<file path="config.mk">
export PLATFORM = asap7
export DESIGN_NAME = mem_arbiter
export DESIGN_NICKNAME = d
export VERILOG_FILES = /design/src/rtl/mem_arbiter.sv
export SDC_FILE = /design/constraint.sdc
export NUM_CORES = 1
export LEC_CHECK = 0
export BUFFER_PORTS_ARGS = -buffer_cell BUFx2_ASAP7_75t_R
export CAP_MARGIN = 10
export CORE_ASPECT_RATIO = 1.1
export CORE_MARGIN = 1.5
export CORE_UTILIZATION = 51
export CORNER = WC
export CTS_CLUSTER_DIAMETER = 50
export CTS_CLUSTER_SIZE = 40
export DETAILED_ROUTE_END_ITERATION = 16
export PLACE_DENSITY = 0.82
export SYNTH_ARGS = -nofsm -noshare
export SYNTH_HDL_FRONTEND = slang
export SYNTH_SLANG_ARGS = --single-unit
</file>
<file path="constraint.sdc">
# times in ps, capacitances in fF
create_clock -name clk -period 450 [get_ports clk]
set_input_delay 90 -clock clk [delete_from_list [all_inputs] [get_ports clk]]
set_output_delay 90 -clock clk [all_outputs]
set_load 1 [all_outputs]
</file>
<file path="src/rtl/mem_arbiter.sv">
// Two-requester round-robin arbiter in front of a single-port word memory.
// Each requester runs one req/ack handshake per 32-bit read or write; the
// arbiter serialises them as IDLE -> ACCESS -> DONE. All outputs are registered.
module mem_arbiter #(
  parameter int AW     = 32,
  parameter int DW     = 32,
  parameter int RD_LAT = 1
) (
  input  logic          clk,
  input  logic          nrst,
  input  logic          req0,
  input  logic          we0,
  input  logic [AW-1:0] addr0,
  input  logic [DW-1:0] wdata0,
  output logic          ack0,
  output logic [DW-1:0] rdata0,
  input  logic          req1,
  input  logic          we1,
  input  logic [AW-1:0] addr1,
  input  logic [DW-1:0] wdata1,
  output logic          ack1,
  output logic [DW-1:0] rdata1,
  output logic [AW-1:0] mem_addr,
  output logic          mem_wr_en,
  output logic [DW-1:0] mem_data_in,
  input  logic [DW-1:0] mem_data_out,
  output logic          busy,
  output logic          grant_id
);

  typedef enum logic [1:0] {S_IDLE, S_ACCESS, S_DONE} state_t;

  // Last ACCESS cycle of a read: data_out is valid RD_LAT cycles after the
  // address went out, which is the (RD_LAT+1)-th ACCESS edge.
  localparam logic [1:0] LP_LAST = 2'(RD_LAT);

  state_t        r_state;
  logic          r_rr;
  logic          r_we;
  logic [1:0]    r_cnt;
  logic          r_ack0, r_ack1;
  logic [DW-1:0] r_rdata0, r_rdata1;
  logic [AW-1:0] r_mem_addr;
  logic          r_mem_wr_en;
  logic [DW-1:0] r_mem_data_in;
  logic          r_busy;
  logic          r_grant_id;

  logic          w_any;
  logic          w_win;
  logic          w_we;
  logic [AW-1:0] w_addr;
  logic [DW-1:0] w_wdata;

  // A lone requester wins outright; on contention the rr pointer decides.
  assign w_any   = req0 | req1;
  assign w_win   = (req0 & req1) ? r_rr : req1;
  assign w_we    = w_win ? we1    : we0;
  assign w_addr  = w_win ? addr1  : addr0;
  assign w_wdata = w_win ? wdata1 : wdata0;

  // Arbitration FSM; a reset edge aborts any transaction without an ack.
  always_ff @(posedge clk) begin
    if (!nrst) begin
      r_state       <= S_IDLE;
      r_rr          <= 1'b0;
      r_we          <= 1'b0;
      r_cnt         <= '0;
      r_ack0        <= 1'b0;
      r_ack1        <= 1'b0;
      r_rdata0      <= '0;
      r_rdata1      <= '0;
      r_mem_addr    <= '0;
      r_mem_wr_en   <= 1'b0;
      r_mem_data_in <= '0;
      r_busy        <= 1'b0;
      r_grant_id    <= 1'b0;
    end else begin
      case (r_state)
        S_IDLE: begin
          if (w_any) begin
            r_grant_id    <= w_win;
            r_we          <= w_we;
            r_mem_addr    <= w_addr;
            r_mem_data_in <= w_wdata;
            r_mem_wr_en   <= w_we;
            r_busy        <= 1'b1;
            r_cnt         <= '0;
            r_state       <= S_ACCESS;
          end
        end
        S_ACCESS: begin
          if (r_we) begin
            // Write strobe is exactly the single ACCESS cycle.
            r_mem_wr_en <= 1'b0;
            r_ack0      <= ~r_grant_id;
            r_ack1      <= r_grant_id;
            r_state     <= S_DONE;
          end else if (r_cnt == LP_LAST) begin
            if (r_grant_id) r_rdata1 <= mem_data_out;
            else            r_rdata0 <= mem_data_out;
            r_ack0  <= ~r_grant_id;
            r_ack1  <= r_grant_id;
            r_state <= S_DONE;
          end else begin
            r_cnt <= r_cnt + 2'd1;
          end
        end
        S_DONE: begin
          r_ack0  <= 1'b0;
          r_ack1  <= 1'b0;
          r_busy  <= 1'b0;
          r_rr    <= ~r_grant_id;
          r_state <= S_IDLE;
        end
        default: r_state <= S_IDLE;
      endcase
    end
  end

  assign ack0        = r_ack0;
  assign ack1        = r_ack1;
  assign rdata0      = r_rdata0;
  assign rdata1      = r_rdata1;
  assign mem_addr    = r_mem_addr;
  assign mem_wr_en   = r_mem_wr_en;
  assign mem_data_in = r_mem_data_in;
  assign busy        = r_busy;
  assign grant_id    = r_grant_id;

endmodule
</file>
==> key figures <==
Placed design
  • GPL Wtd Cong: 0.554
  • HPWL Detailed: 1820 microns
  • Port bufs: 298

Cells and area
  • Fraction of layout cells with a size suffix above 1: 0.534
  • Fillers: 1050
  • Sequential Area: 40.5 sq um
  • Utilization after layout: 0.637
  • Final net count: 1205
  • Commonest non-fill, non-tap cell in the layout: BUFx2
  • Area grow syn2layout: 21.5%
  • Most frequent cells in the layout: BUFx2 (307), DFFHQNx1 (139), INVx1 (138)
  • Antenna diodes: 0
  • Multi-input gate area: 41.4 sq um

Synth
  • Gate count after technology mapping: 837
  • Syn avg cell area: 0.119 sq um
  • Syn nets: 1003
  • Post-Synthesis Cell Area: 99.6 sq um
  • Synthesis Warnings: 1
  • Seq/Total Area, Yosys: 0.407
  • Synth unique cells: 20
  • Number of synthesized register bits: 139

Clock tree
  • Hold_buf cts: 0
  • Worst-path clk slew: 22 ps
  • H-tree levels: 4
  • Clock Tree Buf Depth: 2
  • Root Buffer: BUFx4
  • Worst-Skew Late Latency: 120 ps
  • Sink Count: 139
  • Num CTS Buffers: 17
  • Post-CTS resize count: 0
  • CTS tree: done
  • Post-CTS setup buffer count: 0

STA
  • Clock Skews: 7.05 ps
  • Tcrit/Tclk final: 0.949
  • RSZ-0062 raised after global routing: false
  • Fin crit period: 427 ps
  • Final hold violations: 0
  • Fmax: 2.34 GHz
  • Worst-Margin Slew: 170 ps
  • Post-Route Setup TNS: 0 ps
  • Count of final setup violators: 0
  • Slew headroom: 0.470
  • Max-slew violations: 0

Die
  • Chip width: 16.3 microns
  • Core Footprint: 190 sq um
  • Die Height: 17.7 microns
  • Starting density of the core: 0.524
  • Ports: 299
  • Total die area: 288 sq um
  • Rows: 53

Critical path
  • Worst setup SP type: flip-flop
  • Crit Path Category: flip-flop to primary output
  • Slowest-stage cell, CP: DFFHQNx1
  • CP Max Fanout: 14
  • Max incr delay on CP: 88 ps
  • Worst EP required: 360 ps
  • Sequence of cells on the critical path: BUFx2 -> INVx3 -> BUFx2
  • Crit path DAT: 337 ps
  • Most common cell on crit path: BUFx2
  • CP endpoint kind: primary output
  • Worst path bufs/invs: 3
  • Crit path max-delay family: buffers and inverters

Pwr
  • Comb pwr share: 0.219
  • Internal power: 0.000620 W
  • P_sw: 0.000204 W
  • Pwr per Cell Area: 6830 nW/um^2
  • Sequential fraction of design power: 0.406
  • P_leak: 1650 nW
  • VDD IR max: 2550 uV
  • Sw frac: 0.247
  • Clk pwr share: 0.375

Route
  • WL/cell: 2.08 microns
  • DRT iter0 DRCs: 141
  • Drt first pass iters: 2
  • Post-route ant nets: 0
  • Routed wire length: 2410 microns
  • Via count: 7764
  • Routed vias/inst: 6.70
  • Drt drc: 0

Global routing
  • Largest net degree at the start of global routing: 66
  • Global-route wire length before repair: 3670 microns
  • Total GRT Usage: 0.0992
  • Vias in the first global route: 7426
  • Grt ovf: 0

Hold path
  • Min-delay worst type: primary input to flip-flop

Flow run
  • MaxCap Viol Count: 0

Run status
  • Run status: finished clean
[per-layer routing]
layer  global-route usage  wire length, microns  part of all wire  vias to the layer above
M3                  0.177                   996              0.41                      552
M7                      0                     0                 0                        -
M6                      0                     0                 0                        0
M5                 0.0435                   181             0.075                        0
M2                  0.201                   846              0.35                     3941
M1                      -                     -                 -                     3106
M4                 0.0699                   382              0.16                      165
[stage by stage]
step | cells | hold WS, ps | total power [W] | cell area [sq um] | setup WS [ps]
after floorplan | 837 | 109 | 0.000476 | 99.6 | 77.7
after global placement | 1126 | 106 | 0.000525 | 115 | 59.2
after detailed placement | 1126 | 108 | 0.000526 | 115 | 53.3
after CTS | 1158 | 15.9 | 0.000831 | 121 | 2.87
after global routing | 1158 | 11.4 | 0.000850 | 121 | 5.47
final | 1158 | 20.5 | 0.000826 | 121 | 23.1
[flip-flops by register name, indices dropped and copies added (netlist names)]
register / flops
mem_addr: 32
mem_data_in: 32
rdata0: 32
rdata1: 32
r_cnt: 2
r_state: 2
ack0: 1
ack1: 1
busy: 1
grant_id: 1
mem_wr_en: 1
r_rr: 1
r_we: 1
[synthesized netlist by cell type, drive strengths merged]
library cell    n  area (sq um)
AND2            2         0.175
AND3           68          5.95
AND5            1         0.292
AO21           96          8.40
AO221           1         0.146
AO32            1         0.117
BUF           137          11.6
DFFHQN        139          40.5
INV           140          6.14
NAND2          42          3.67
NOR3            2         0.321
OA21          134          13.7
OA211          71          8.28
OAI22           1         0.146
OR3             1        0.0875
OR5             1         0.117
[power groups by stage]
stage	Sequential [W]	Clock (W)	Combinational, W
after floorplan	0.000344	0	0.000132
after global placement	0.000345	0	0.000180
after detailed placement	0.000345	0	0.000181
after CTS	0.000336	0.000313	0.000182
after global routing	0.000336	0.000322	0.000191
final	0.000336	0.000310	0.000181
[cell type report]
class | count | area share
Sequential cell | 139 | 0.335
Inverter | 140 | 0.0509
Tap cell | 106 | 0.0255
Timing Repair Buffer | 320 | 0.199
Multi-Input combinational cell | 421 | 0.342
Clock inverter | 6 | 0.00397
Clock buffer | 26 | 0.0441
[final timing paths]
| kind | startpoint | to | slack (ps) | cells after the start |
|---|---|---|---|---|
| min | mem_data_out[28] | rdata0[28]$_SDFFE_PN0P_ | 20 | 2 |
| min reg2reg | r_cnt[0]$_SDFFE_PN0P_ | r_cnt[0]$_SDFFE_PN0P_ | 109 | 1 |
| max | grant_id$_SDFFE_PN0P_ | grant_id | 23 | 3 |
| max reg2reg | r_we$_SDFFE_PN0P_ | rdata0[23]$_SDFFE_PN0P_ | 60 | 5 |
[logic make-up after synthesis]
family,share of synthesized area
flip-flops,0.407
AO/OA/AOI/OAI,0.309
AND/OR/NAND/NOR,0.107
buffers and inverters,0.178
[worst register-to-register path, delay by kind of cell, from the launching register on]
kind / cells / stage delay, ps
AO/OA/AOI/OAI: 1 / 44
buffers and inverters: 2 / 101
AND/OR/NAND/NOR: 2 / 121
flip-flops: 1 / 100
No activity file was read; power rests on OpenSTA's default activity.
